--- src/rtl/uart_pkg.sv ---
// Shared types for the UART transmit scheduler: FSM state, frame phase and tag default.
package uart_pkg;

    typedef enum logic [1:0] {
        IDLE,
        START,
        WAIT
    } state_t;

    typedef enum logic {
        PH_TAG,
        PH_DATA
    } phase_t;

    localparam logic [7:0] TAG_BASE_DEFAULT = 8'h30;

endpackage

--- src/rtl/rr_picker.sv ---
// Combinational round-robin picker: first set request searching upward from lastGrant+1.
module rr_picker #(
    parameter int unsigned NUM_REQ = 4
) (
    input  logic [NUM_REQ-1:0]         req,
    input  logic [$clog2(NUM_REQ)-1:0] lastGrant,
    output logic                       found,
    output logic [$clog2(NUM_REQ)-1:0] grant
);

    localparam int unsigned IDX_W = $clog2(NUM_REQ);

    logic [IDX_W-1:0] idx;

    always_comb begin
        found = 1'b0;
        grant = '0;
        idx   = '0;
        for (int unsigned k = 1; k <= NUM_REQ; k++) begin
            idx = IDX_W'((32'(lastGrant) + k) % NUM_REQ);
            if (!found && req[idx]) begin
                found = 1'b1;
                grant = idx;
            end
        end
    end

endmodule

--- src/rtl/uart_tx_scheduler.sv ---
// Round-robin byte scheduler feeding a UART transmitter, with optional per-byte tag prefix.
module uart_tx_scheduler
    import uart_pkg::*;
#(
    parameter int unsigned NUM_REQ    = 4,
    parameter bit          TAG_ENABLE = 1'b1,
    parameter logic [7:0]  TAG_BASE   = TAG_BASE_DEFAULT
) (
    input  logic                       clk,
    input  logic                       reset,
    input  logic [NUM_REQ-1:0]         reqValid,
    input  logic [8*NUM_REQ-1:0]       reqData,
    output logic [NUM_REQ-1:0]         reqReady,
    output logic [7:0]                 txMessage,
    output logic                       txStart,
    input  logic                       txIdle,
    output logic [$clog2(NUM_REQ)-1:0] grantId,
    output logic                       busy
);

    localparam int unsigned IDX_W = $clog2(NUM_REQ);

    state_t           state;
    phase_t           phase;
    logic [1:0]       idleSync;
    logic [IDX_W-1:0] lastGrant;
    logic [IDX_W-1:0] pickIdx;
    logic             pickFound;
    logic [7:0]       dataLatch;
    logic [7:0]       pickByte;
    logic             armed;

    always_ff @(posedge clk or posedge reset) begin
        if (reset) begin
            idleSync <= '1;
        end else begin
            idleSync <= {idleSync[0], txIdle};
        end
    end

    rr_picker #(
        .NUM_REQ(NUM_REQ)
    ) u_picker (
        .req      (reqValid),
        .lastGrant(lastGrant),
        .found    (pickFound),
        .grant    (pickIdx)
    );

    assign pickByte = reqData[{pickIdx, 3'b000} +: 8];

    // armed holds off granting on the first edge after reset release
    always_ff @(posedge clk or posedge reset) begin
        if (reset) begin
            state     <= IDLE;
            phase     <= PH_TAG;
            txStart   <= 1'b0;
            reqReady  <= '0;
            txMessage <= '0;
            grantId   <= '0;
            busy      <= 1'b0;
            lastGrant <= IDX_W'(NUM_REQ - 1);
            dataLatch <= '0;
            armed     <= 1'b0;
        end else begin
            reqReady <= '0;
            armed    <= 1'b1;
            case (state)
                IDLE: begin
                    if (armed && pickFound) begin
                        dataLatch <= pickByte;
                        reqReady  <= NUM_REQ'(1) << pickIdx;
                        lastGrant <= pickIdx;
                        grantId   <= pickIdx;
                        if (TAG_ENABLE) begin
                            phase     <= PH_TAG;
                            txMessage <= TAG_BASE + 8'(pickIdx);
                        end else begin
                            phase     <= PH_DATA;
                            txMessage <= pickByte;
                        end
                        txStart <= 1'b1;
                        busy    <= 1'b1;
                        state   <= START;
                    end
                end
                START: begin
                    if (!idleSync[1]) begin
                        txStart <= 1'b0;
                        state   <= WAIT;
                    end
                end
                WAIT: begin
                    if (idleSync[1]) begin
                        if (phase == PH_TAG) begin
                            phase     <= PH_DATA;
                            txMessage <= dataLatch;
                            txStart   <= 1'b1;
                            state     <= START;
                        end else begin
                            phase <= PH_TAG;
                            busy  <= 1'b0;
                            state <= IDLE;
                        end
                    end
                end
                default: begin
                    state <= IDLE;
                end
            endcase
        end
    end

endmodule

--- config.mk ---
export PLATFORM = ihp-sg13g2
export DESIGN_NAME = uart_tx_scheduler
export DESIGN_NICKNAME = d
export VERILOG_FILES = /design/src/rtl/uart_pkg.sv /design/src/rtl/rr_picker.sv /design/src/rtl/uart_tx_scheduler.sv
export SDC_FILE = /design/constraint.sdc
export NUM_CORES = 1
export LEC_CHECK = 0
export ABC_AREA = 1
export BUFFER_PORTS_ARGS = -buffer_cell sg13g2_buf_2
export CORE_UTILIZATION = 55
export DETAILED_ROUTE_END_ITERATION = 7
export GPL_TIMING_DRIVEN = 0
export PLACE_DENSITY = 0.84
export SYNTH_ARGS = -nofsm -noshare
export SYNTH_HDL_FRONTEND = slang
export SYNTH_SLANG_ARGS = --single-unit
--- constraint.sdc ---
create_clock -name clk -period 2.34 [get_ports clk]
set_input_delay 0.351 -clock clk [delete_from_list [all_inputs] [get_ports clk]]
set_output_delay 0.351 -clock clk [all_outputs]
set_load 0.01 [all_outputs]
Word level (Yosys, flattened, before mapping)

Cells that the tools add are included.

Mux-type cells: 39
Order comparisons: 4
Bitwise gates (word level): 0
$mul: 0
$add $sub $neg: 5
Reduce and logical (&&, ||, !) cells: 16
Equality and inequality tests: 7
Divide/modulo/power cells: 0
Shift operators: 2

Operators by type and width:

| kind                | number |
|---|---|
| $shiftx 32x6->8     | 1 |
| $mux 8              | 3 |
| $mux 1              | 18 |
| $pmux 8 s2          | 1 |
| $mux 2              | 7 |
| $lt 2x3->1 const B  | 4 |
| $ne 2x2->1 const B  | 5 |
| $bmux 1 s2          | 4 |
| $mux 4              | 2 |
| $reduce_and 4->1    | 2 |
| $add 6x2->7 const A | 1 |
| $pmux 2 s3          | 1 |
| $reduce_and 3->1    | 2 |
| $reduce_and 5->1    | 1 |
| $add 2x1->2 const B | 2 |
| $add 2x2->2 const B | 2 |
| $logic_and 1x1->1   | 4 |
| $pmux 1 s2          | 2 |
| $shl 1x2->4 const A | 1 |
| $logic_not 1->1     | 3 |
| $pmux 1 s3          | 1 |
| $reduce_bool 3->1   | 1 |
| $eq 2x1->1 const B  | 1 |
| $eq 2x2->1 const B  | 1 |
| 3 further kinds     | 3 |

Bits in latches: 0
Register bits: 32
Bits in read-only memories: 0
Bits of input ports: 39
Word-level logic and storage cells: 84
RAM bits: 0
Memories: 0
Output and inout port bits: 16

Depth between registers and ports, before layout

Gate-level depths: netlist of run 1.

Depth in word-level cells: 16
Mapped depth: 15
Depth with buffers taken out: 15

Hierarchy

Synthesis of run 1 repeated with hierarchy kept, for this count alone.

Cell total of the unflattened synthesis: 233
Area total of the unflattened synthesis: 3240.5 µm²

By module, submodules not included:

| module            | sequential area each (µm²) | cells each | area an instance (µm²) | times used |
|---|---|---|---|---|
| uart_tx_scheduler | 1567.6                     | 185        | 2770.6                 | 1 |
| rr_picker         | 0.0                        | 48         | 469.9                  | 1 |

Least setup slack after synthesis of run 1

Ideal clock, no wire load.

Kind: input to register
From: in reqValid[2]
To: reg dataLatch[2]
Stages: 14
Required time: 2.222 ns
Buffers on the path: 1
Setup time: 0.118 ns
Path slack: 1.077 ns
Arrival: 1.145 ns
Cells stage by stage: inv_1 -> nand2_1 -> nand2_1 -> nor2_1 -> nor2_1 -> nand2_1 -> nand2_2 -> nand2_2 -> nand2_2 -> buf_4 -> nand3_1 -> nand3_1 -> nor2b_1 -> nor2_1

Longest elaborated chain between the ends: 14
Elaborated cells between the ends (all ways): 25
Classes of those cells: 1 x shift; 16 x mux; 8 x reduce/logical

Ends and longest elaborated chain:

| what                                                                | RTL line                | text |
|---|---|---|
| start, declared                                                     | uart_tx_scheduler.sv:11 | `input logic [NUM_REQ-1:0] reqValid,` |
| parallel branches: the longest is 14 deep, another holds $bmux 1 s2 | -                       |  |
| end signal, assigned                                                | uart_tx_scheduler.sv:71 | `dataLatch <= pickByte;` |
| end, declared                                                       | uart_tx_scheduler.sv:29 | `logic [7:0] dataLatch;` |

Parallel ways; which one is timed is not known. The select of a mux whose other input is x is not followed.
A chain may end at the register's enable or synchronous reset.

Final worst setup path of run 1

From: reg lastGrant[0]
To: reg dataLatch[5]

Longest elaborated chain between the ends: 15
Elaborated cells between the ends (all ways): 29
Classes of those cells: 4 x add/sub; 1 x shift; 16 x mux; 8 x reduce/logical

Ends and longest elaborated chain:

| what                                                                 | RTL line                | text |
|---|---|---|
| start, declared                                                      | uart_tx_scheduler.sv:26 | `logic [IDX_W-1:0] lastGrant;` |
| start signal, assigned                                               | uart_tx_scheduler.sv:62 | `lastGrant <= IDX_W'(NUM_REQ - 1);` |
| start signal, assigned                                               | uart_tx_scheduler.sv:73 | `lastGrant <= pickIdx;` |
| parallel branches: the longest is 15 deep, another holds $add 2x1->2 | -                       |  |

Parallel ways; which one is timed is not known. The select of a mux whose other input is x is not followed.

==> flow_summary_export.csv, run 1 <==
group,metric,value,unit
status,status,"finished clean",
yosys,synth_nets,273,
run,drv_cap,0,
drt,drt_iter0_drc,126,
floorplan,die_area,12600,µm²
sta,setup_slack,0.421,ns
global_route,grt-ovfl-total,0,
sta,fmax,0.521,GHz
yosys,ys_warn_count,1,
sta,post-route-period-util,82.0,%
layout,fin_nets,351,
yosys,syn_area,3290,µm²
power_and_ir_drop,power_density,651,nW/µm²
sta,whs,0.192,ns
drt,metal3RoutedLength,3160,µm
drt,ant_nets,0,
sta,hold_violations,0,
yosys,yosys_register_bits,32,
sta,drv_slew,0,
drt,wl_per_cell,22.0,µm
drt,routed.top_layer,"Metal4",
clock_network,cts_made_buffers,9,
place,dpl_cell_area,3870,µm²
place,port_buffers,54,
clock_network,clock_latency,0.22,ns
clock_network,path_clk_slew,0.04,ns
layout,layout.cells.non_filler,310,
drt,vias_per_cell,5.37,
floorplan,io_pins,55,
setup_path,critPathBufInv,6,
setup_path,critical_path_required,2.44,ns
sta,setup_violations,0,
setup_path,worstPathArrival,2.02,ns
clock_network,clkSinkCount,32,
setup_path,crit_fanout,8,
clock_network,hold_buffers,0,
floorplan,die_x,112,µm
clock_network,post-cts-setup-buffers,0,
worst_hold_path,hold_depth,0,
global_route,grt_pass1_wl,11100,µm
global_route,grt_max_degree,9,
sta,rsz0062_at_grt,"false",
floorplan,core_area,5810,µm²
layout,fillers,312,
power_and_ir_drop,p_switching,0.948,mW
floorplan,num_rows,20,
sta,fin_skew,0.00561,ns
setup_path,start_kind,"flip-flop",
sta,drv_fanout,0,
floorplan,n_tap_cell,0,
layout,final_common_cell,"buf_2",
drt,wl,6830,µm
sta,worst_pin_slew,0.265,ns
floorplan,die_h,112,µm
yosys,synth-seq-area-share,47.7,%
setup_path,crit_family,"buffers and inverters",
setup_path,rr_worst_depth,15,
setup_path,end_kind,"flip-flop",
drt,wl_metal2,3570,µm
drt,drcViolationCount,0,
layout,finalInstanceArea,4000,µm²
power_and_ir_drop,pwr-share-clk,9.9,%
setup_path,cp.depth,15,
power_and_ir_drop,power,2.61,mW
sta,tns,0,ns
setup_path,max_stage_delay,0.22,ns
worst_hold_path,hp-class,"reg2reg",
clock_network,cts_resized,0,
power_and_ir_drop,seqPwrFrac,42.8,%
place,dp_hpwl,5570,µm
yosys,synth_cell_types,25,
setup_path,crit_slowest_cell,"dfrbpq_1",
place,gp_congestion,0.577,
clock_network,cts_max_level,3,
layout,final_util,69.0,%
global_route,grt_pass1_vias,1770,
layout,antenna_cells,0,
yosys,syn_avg_cell_area,14.1,µm²
layout,area_delta_synth_final,21.7,%
place,preCtsSetupSlack,0.470,ns
power_and_ir_drop,ir_drop,8.22,mV
power_and_ir_drop,power_frac_comb,47.3,%
power_and_ir_drop,p_int,1.66,mW
setup_path,critical_path_class,"reg2reg",
clock_network,clk_path_buf_depth,2,
layout,drive_above_1_share,28.4,%
power_and_ir_drop,p_leak,133,nW
yosys,synth_cells,234,
drt,first_pass_iters,4,
layout,final_cell_mix,"57 x buf_2, 45 x nand2_1, 32 x dfrbpq_1",
power_and_ir_drop,switching_share,36.4,%
global_route,grt_usage,8.15,%
sta,relSlewSlack,89.4,%
place,place_inst,301,
drt,num_vias,1665,
sta,finalCriticalPeriod,1.92,ns
clock_network,clock-root-buffer,"buf_4",
setup_path,cp_cell_sequence,"buf_8 > buf_1 > xnor2_1 > nand2_1 > nand3_1 > nor2_1 > inv_1 > nand2_2 > buf_1 > buf_4 > buf_1 > nand3_1 > nand3_1 > nor2b_1 > nor2_1",
clock_network,tritoncts,"built",
floorplan,start_util,56.7,%
drt,wl_metal4,102,µm
global_route,antenna_found_initial,0,
-- path summary, 6_finish.rpt --
check,from,to,slack [ns]
max reg2reg,lastGrant[0],dataLatch[5],0.42
min in group asynchronous,reset,txStart,0.45
max,lastGrant[0],dataLatch[5],0.42
min reg2reg,idleSync[0],idleSync[1],0.19
min,idleSync[0],idleSync[1],0.19
max in group asynchronous,reset,state[1],1.31
-- synth_stat cells --
| master | count | area (µm²) |
|---|---|---|
| buf_4 | 1 | 14.5 |
| xnor2_1 | 1 | 14.5 |
| nor2_1 | 31 | 225 |
| o21ai_1 | 9 | 81.6 |
| inv_1 | 20 | 109 |
| a21o_1 | 5 | 63.5 |
| a21oi_1 | 12 | 109 |
| nor2b_1 | 16 | 145 |
| nor2b_2 | 1 | 12.7 |
| a21oi_2 | 1 | 14.5 |
| tiehi | 1 | 7.26 |
| nand3_1 | 29 | 263 |
| nor2_2 | 3 | 32.7 |
| nand2_1 | 45 | 327 |
| nand2_2 | 11 | 120 |
| nand2b_1 | 1 | 9.07 |
| nor3_1 | 4 | 36.3 |
| xor2_1 | 1 | 14.5 |
| buf_1 | 1 | 7.26 |
| nand4_1 | 1 | 10.9 |
| nor3_2 | 2 | 32.7 |
| buf_2 | 3 | 27.2 |
| buf_8 | 1 | 23.6 |
| dfrbpq_1 | 32 | 1570 |
| inv_4 | 2 | 21.8 |
-- logic make-up after synthesis --
| group | Yosys count | synth area share [%] |
|---|---|---|
| AND/OR/NAND/NOR | 144 | 36.9 |
| flip-flops | 32 | 47.7 |
| buffers and inverters | 28 | 6.18 |
| AO/OA/AOI/OAI | 27 | 8.16 |
| XOR/XNOR | 2 | 0.883 |
| other | 1 | 0.221 |
-- registers in the layout, summed over array words and instances (netlist names) --
signal,flops
dataLatch,8
txMessage,8
reqReady,4
grantId,2
idleSync,2
lastGrant,2
state,2
armed,1
busy,1
phase,1
txStart,1
-- cell type report --
class	instances	area, µm²	area share (%)
Sequential cell	32	1570	39.1
Multi-Input combinational cell	173	1510	37.7
Timing Repair Buffer	67	584	14.6
Clock buffer	9	131	3.26
Inverter	22	131	3.26
Buffer	6	72.6	1.81
Tie cell	1	7.26	0.181
-- power by group through the flow --
stage	Sequential, mW	Clock [mW]	Combinational, mW
after floorplan	1.13	0	0.825
after global placement	1.12	0	1.13
after detailed placement	1.12	0	1.22
after CTS	1.12	0.265	1.22
after global routing	1.13	0.289	1.39
final	1.12	0.259	1.23
-- routing by layer --
metal,vias up,track usage (%)
Metal3,23,13.0
Metal2,713,20.5
Metal4,0,0
Metal1,929,-
Metal5,-,0
Power figures use the tool's default switching activity.
==> run 2, diff against run 1 <==
--- a/config.mk
+++ b/config.mk
@@ -5,12 +5,12 @@
 export SDC_FILE = /design/constraint.sdc
 export NUM_CORES = 1
 export LEC_CHECK = 0
-export ABC_AREA = 1
+export ABC_AREA = 0
 export BUFFER_PORTS_ARGS = -buffer_cell sg13g2_buf_2
-export CORE_UTILIZATION = 55
+export CORE_UTILIZATION = 52
 export DETAILED_ROUTE_END_ITERATION = 7
 export GPL_TIMING_DRIVEN = 0
-export PLACE_DENSITY = 0.84
+export PLACE_DENSITY = 0.81
 export SYNTH_ARGS = -nofsm -noshare
 export SYNTH_HDL_FRONTEND = slang
 export SYNTH_SLANG_ARGS = --single-unit
==> constraint.sdc (replaced) <==
create_clock -name clk -period 2 [get_ports clk]
set_input_delay 0.3 -clock clk [delete_from_list [all_inputs] [get_ports clk]]
set_output_delay 0.3 -clock clk [all_outputs]
set_load 0.01 [all_outputs]
==> run 2 against run 1 <==
- sequential power grew 13%
- critical endpoint is now dataLatch[1]
- routed wire length down 16%
- fmax rose by 23%
- cell count decreased by 18%
- highest routed layer unchanged
==> flow_summary_export.csv, run 2 <==
group,metric,value,unit
floorplan,die_h,111,µm
clock_network,cts_resized,0,
global_route,grt_usage,6.79,%
power_and_ir_drop,ir_drop,3.70,mV
setup_path,worstPathArrival,1.63,ns
power_and_ir_drop,power_density,598,nW/µm²
layout,fin_nets,294,
sta,post-route-period-util,77.8,%
layout,final_common_cell,"buf_2",
clock_network,cts_made_buffers,9,
run,drv_cap,0,
clock_network,clock_latency,0.21,ns
setup_path,crit_fanout,8,
layout,top_regs,"dataLatch (8), txMessage (8), reqReady (4)",
sta,hold_violations,0,
yosys,synth_simple_gate_area_share,12.2,%
clock_network,path_clk_slew,0.04,ns
yosys,synth_nets,217,
sta,drv_fanout,0,
clock_network,clock-root-buffer,"buf_4",
setup_path,start_kind,"flip-flop",
sta,finalCriticalPeriod,1.56,ns
layout,final_util,68.6,%
setup_path,crit_slowest_cell,"dfrbpq_1",
worst_hold_path,hp-class,"in2reg",
status,status,"finished clean",
drt,vias_per_cell,5.25,
global_route,grt_max_degree,9,
clock_network,hold_buffers,0,
yosys,synth_comb_area_leader,"multiplexers",
layout,fillers,273,
sta,setup_violations,0,
yosys,yosys_register_bits,32,
yosys,synth-compound-area-share,11.0,%
setup_path,max_stage_delay,0.25,ns
drt,drt_iter0_drc,124,
yosys,synth_xor_area_share,0,%
global_route,antenna_found_initial,0,
sta,relSlewSlack,87.0,%
clock_network,cts_max_level,3,
sta,rsz0062_at_grt,"false",
sta,tns,0,ns
drt,wl,5710,µm
yosys,synth_mux_area_share,13.2,%
drt,num_vias,1329,
drt,wl_per_cell,22.6,µm
yosys,yosysTopAreaCellShare,51.7,%
setup_path,cp_cell_sequence,"mux2_1 > and2_1 > a221oi_1 > buf_4 > buf_8 > buf_1 > mux2_1 > a221oi_1",
drt,ant_nets,0,
yosys,syn_area,3030,µm²
yosys,syn_avg_cell_area,17.0,µm²
yosys,synth_top_cells_by_count,"45 x inv_1, 32 x dfrbpq_1, 22 x mux2_1",
clock_network,clk_path_buf_depth,2,
power_and_ir_drop,p_leak,131,nW
global_route,grt-ovfl-total,0,
global_route,grt_pass1_wl,9150,µm
layout,drive_above_1_share,28.5,%
yosys,synth-main-ff-cell,"dfrbpq_1",
sta,drv_slew,0,
drt,first_pass_iters,4,
layout,final_cell_mix,"55 x buf_2, 45 x inv_1, 32 x dfrbpq_1",
yosys,ys_warn_count,1,
drt,drcViolationCount,0,
clock_network,clkSinkCount,32,
floorplan,io_pins,55,
place,gp_congestion,0.566,
sta,fmax,0.643,GHz
layout,antenna_cells,0,
layout,area_delta_synth_final,23.4,%
floorplan,core_area,5450,µm²
yosys,synth_top_area_cell,"dfrbpq_1",
floorplan,start_util,55.6,%
global_route,grt_pass1_vias,1474,
sta,fin_skew,0.00454,ns
floorplan,n_tap_cell,0,
place,port_buffers,54,
setup_path,end_kind,"flip-flop",
clock_network,post-cts-setup-buffers,0,
yosys,synth_cell_types,24,
yosys,synth-seq-area-share,51.7,%
sta,worst_pin_slew,0.326,ns
clock_network,tritoncts,"built",
floorplan,die_x,111,µm
place,dp_hpwl,4680,µm
layout,seqCellArea,1570,µm²
layout,multi_input_area,1100,µm²
yosys,synth.area.top_cells,"dfrbpq_1 52%, mux2_1 13%, inv_1 8.1%, a221oi_1 4.8%, nor2_1 4.1%",
floorplan,num_rows,19,
setup_path,critical_path_class,"reg2reg",
setup_path,critical_path_required,2.07,ns
yosys,synth_most_common_cell,"inv_1",
yosys,synth_cells,178,
floorplan,die_area,12400,µm²
run 2: stage by stage:
| stage | hold WS, ns | power [mW] | cells | cell area (µm²) | setup slack (ns) |
|---|---|---|---|---|---|
| floorplan | 0.184 | 1.71 | 178 | 3030 | 0.750 |
| global placement | 0.185 | 1.90 | 232 | 3520 | 0.597 |
| detailed placement | 0.186 | 1.95 | 244 | 3610 | 0.336 |
| CTS | 0.187 | 2.25 | 253 | 3740 | 0.430 |
| global route | 0.176 | 2.37 | 253 | 3740 | 0.318 |
| finish | 0.193 | 2.24 | 253 | 3740 | 0.444 |
run 2: cell type report:
| type | instances | share of cell area [%] |
|---|---|---|
| inverters | 45 | 6.55 |
| clock buffers | 9 | 3.50 |
| flip-flops and latches | 32 | 41.9 |
| plain buffers | 7 | 2.91 |
| repair buffers | 66 | 15.4 |
| tie cells | 1 | 0.194 |
| multi-input cells | 93 | 29.5 |
run 2: logic make-up (layout without fill, tap and decap cells):
kind of cell           Yosys count  in the layout
AOI/OAI and AO/OA               29             29
and+or+nand+nor                 42             42
DFF                             32             32
muxes                           22             22
other                            1              1
buffers and inverters           52            127
run 2: final timing paths:
kind | from | to | slack (ns) | depth (start not counted)
worst max-delay path | lastGrant[1] | dataLatch[1] | 0.44 | 8
worst min-delay path | txIdle | idleSync[0] | 0.19 | 2
worst max register to register | lastGrant[1] | dataLatch[1] | 0.44 | 8
worst min register to register | idleSync[0] | idleSync[1] | 0.19 | 0
max in group asynchronous | reset | dataLatch[2] | 1.25 | 4
min in group asynchronous | reset | txMessage[6] | 0.47 | 3
run 2: routing by layer:
metal | routed length, µm | global-route usage, % | up-vias
Metal1 | - | - | 752
Metal4 | 57 | 0.117 | 0
Metal5 | 0 | 0 | -
Metal3 | 2430 | 10.4 | 10
Metal2 | 3220 | 17.5 | 567
run 2: power breakdown:
part / total (mW) / internal, mW / switching [mW]
logic: 0.666 / 0.362 / 0.304
registers: 1.27 / 1.17 / 0.103
clock network: 0.299 / 0.164 / 0.135
total: 2.24 / 1.69 / 0.542
run 2: worst max-delay path, delay by kind of cell, from the launching register on:
kind / cells / cell delay, ns
AOI/OAI and AO/OA: 2 / 0.24
and+or+nand+nor: 1 / 0.08
muxes: 2 / 0.41
DFF: 1 / 0.25
buffers and inverters: 3 / 0.44
==> run 3, diff against run 2 <==
==> constraint.sdc (replaced) <==
create_clock -name clk -period 1.5 [get_ports clk]
set_input_delay 0.225 -clock clk [delete_from_list [all_inputs] [get_ports clk]]
set_output_delay 0.225 -clock clk [all_outputs]
set_load 0.01 [all_outputs]
==> run 3 against run 2 <==
- sequential cell count stayed put
- fmax is 14% higher
- cell area rose by 1.1%
- first-iteration DRC count down 8.9%
- critical path type unchanged
- critical endpoint unchanged
==> flow_summary_export.csv, run 3 (synthesis results as in run 2) <==
group,metric,value,unit
sta,hold_violations,0,
global_route,metal2_usage,17.5,%
drt,ant_nets,0,
sta,post-route-period-util,90.9,%
layout,multi_input_area,1100,µm²
power_and_ir_drop,power_density,797,nW/µm²
power_and_ir_drop,p_leak,128,nW
setup_path,critical_path_required,1.57,ns
drt,drcViolationCount,0,
clock_network,path_clk_slew,0.04,ns
floorplan,io_pins,55,
place,dpl_cell_area,3610,µm²
sta,setup_slack,0.137,ns
place,place_inst,244,
floorplan,die_area,12400,µm²
place,preCtsSetupSlack,-0.0889,ns
global_route,grt_pass1_wl,9140,µm
drt,drt_iter0_drc,113,
run,drv_cap,0,
global_route,grt_max_degree,9,
floorplan,num_rows,19,
sta,rsz0062_at_grt,"false",
clock_network,clk_path_buf_depth,2,
power_and_ir_drop,ir_drop,5.09,mV
sta,finalCriticalPeriod,1.36,ns
drt,wl,5750,µm
setup_path,crit_fanout,8,
drt,first_pass_iters,4,
layout,fillers,272,
worst_hold_path,hp-start,"txIdle",
worst_hold_path,hold_end,"idleSync[0]",
setup_path,worstPathArrival,1.44,ns
layout,fin_nets,298,
status,status,"finished clean",
floorplan,core_area,5450,µm²
layout,seqCellArea,1570,µm²
clock_network,clkSinkCount,32,
sta,drv_slew,0,
sta,drv_fanout,0,
clock_network,clock-root-buffer,"buf_4",
sta,fmax,0.733,GHz
setup_path,r2r_end,"dataLatch[1]",
floorplan,die_x,111,µm
setup_path,end_kind,"flip-flop",
floorplan,start_util,55.6,%
clock_network,clock_latency,0.21,ns
drt,metal3RoutedLength,2450,µm
layout,antenna_cells,0,
global_route,grt-ovfl-total,0,
drt,wl_metal2,3190,µm
drt,wl_per_cell,22.4,µm
layout,top_regs,"dataLatch (8), txMessage (8), reqReady (4)",
sta,worst_pin_slew,0.300,ns
clock_network,cts_made_buffers,9,
layout,final_cell_mix,"57 x buf_2, 45 x inv_1, 31 x dfrbpq_1",
place,dp_hpwl,4680,µm
place,gp_congestion,0.566,
sta,fin_skew,0.00460,ns
global_route,use_metal3,10.4,%
setup_path,start_kind,"flip-flop",
layout,finalInstanceArea,3780,µm²
sta,relSlewSlack,88.0,%
global_route,busiest_layer,"Metal2",
sta,setup_violations,0,
global_route,gr-usage-metal4,0.117,%
setup_path,r2r_slack,0.14,ns
setup_path,rr_worst_depth,8,
global_route,grt_pass1_vias,1472,
drt,vias_per_cell,5.26,
layout,drive_above_1_share,29.6,%
layout,area_delta_synth_final,24.7,%
worst_hold_path,hp-class,"in2reg",
global_route,antenna_found_initial,0,
drt,wl_metal4,107,µm
place,port_buffers,54,
global_route,grt_usage,6.78,%
layout,final_common_cell,"buf_2",
floorplan,n_tap_cell,0,
clock_network,tritoncts,"built",
clock_network,cts_max_level,3,
floorplan,die_h,111,µm
drt,num_vias,1353,
worst_hold_path,hold_depth,2,
setup_path,reg2reg_from,"lastGrant[1]",
setup_path,critical_path_class,"reg2reg",
layout,layout.cells.non_filler,257,
-- run 3: cell types whose count changed in the layout (fill, tap and decap cells not counted) --
| cell | before | now |
|---|---|---|
| buf_4 | 10 | 11 |
| dfrbpq_1 | 32 | 31 |
| buf_1 | 14 | 15 |
| dfrbpq_2 | 0 | 1 |
| buf_2 | 55 | 57 |
-- run 3: cell type report --
type / count / area share, %
flip-flops and latches: 32 / 41.5
multi-input cells: 93 / 29.1
repair buffers: 70 / 16.3
inverters: 45 / 6.48
clock buffers: 9 / 3.46
plain buffers: 7 / 2.88
tie cells: 1 / 0.192
-- run 3: timing repair --
item | 4_1_cts | 5_1_grt
resized for setup | 2 | 2
gates cloned | 0 | 0
endpoints found under the setup margin | 7 | 10
endpoints found under the hold margin | 0 | 0
hold buffers | 0 | 0
setup buffers | 0 | 4
pin swaps | 0 | 1
-- run 3: how the worst max path moves through the flow --
stage	startpoint	endpoint	slack, ns	cells after the start
detailed placement	reqValid[3]	dataLatch[1]	-0.09	9
CTS	lastGrant[1]	dataLatch[1]	0.02	8
finish	lastGrant[1]	dataLatch[1]	0.14	8
floorplan	lastGrant[1]	dataLatch[6]	0.30	7
global route	lastGrant[1]	dataLatch[2]	0.03	8
global placement	reqValid[3]	dataLatch[6]	0.17	8
-- run 3: through the flow --
step                      setup TNS, ns  power (mW)  utilization [%]  hold slack (ns)
after floorplan                       0        2.28                -            0.184
final                                 0        3.01             69.4            0.118
after global routing                  0        3.19             69.4            0.101
after global placement                0        2.54             64.6            0.185
after CTS                             0        3.00             68.7            0.112
after detailed placement         -0.460        2.60             66.2            0.186
-- run 3: per-layer routing --
metal | vias up | part of all wire (%)
Metal1 | 759 | -
Metal2 | 578 | 56
Metal3 | 16 | 43
Metal4 | 0 | 1.9
Metal5 | - | 0
-- run 3: where the power goes --
group | internal, mW | switching [mW]
Sequential | 1.56 | 0.137
Combinational | 0.507 | 0.410
Clock | 0.219 | 0.179
Total | 2.29 | 0.726
-- run 3: critical path, stage by stage (launching register included) --
cell      delay, ns
dfrbpq_2       0.22
mux2_1         0.17
and2_1         0.08
a221oi_1       0.10
buf_4          0.15
buf_8          0.08
buf_4          0.11
mux2_1         0.17
a221oi_1       0.14
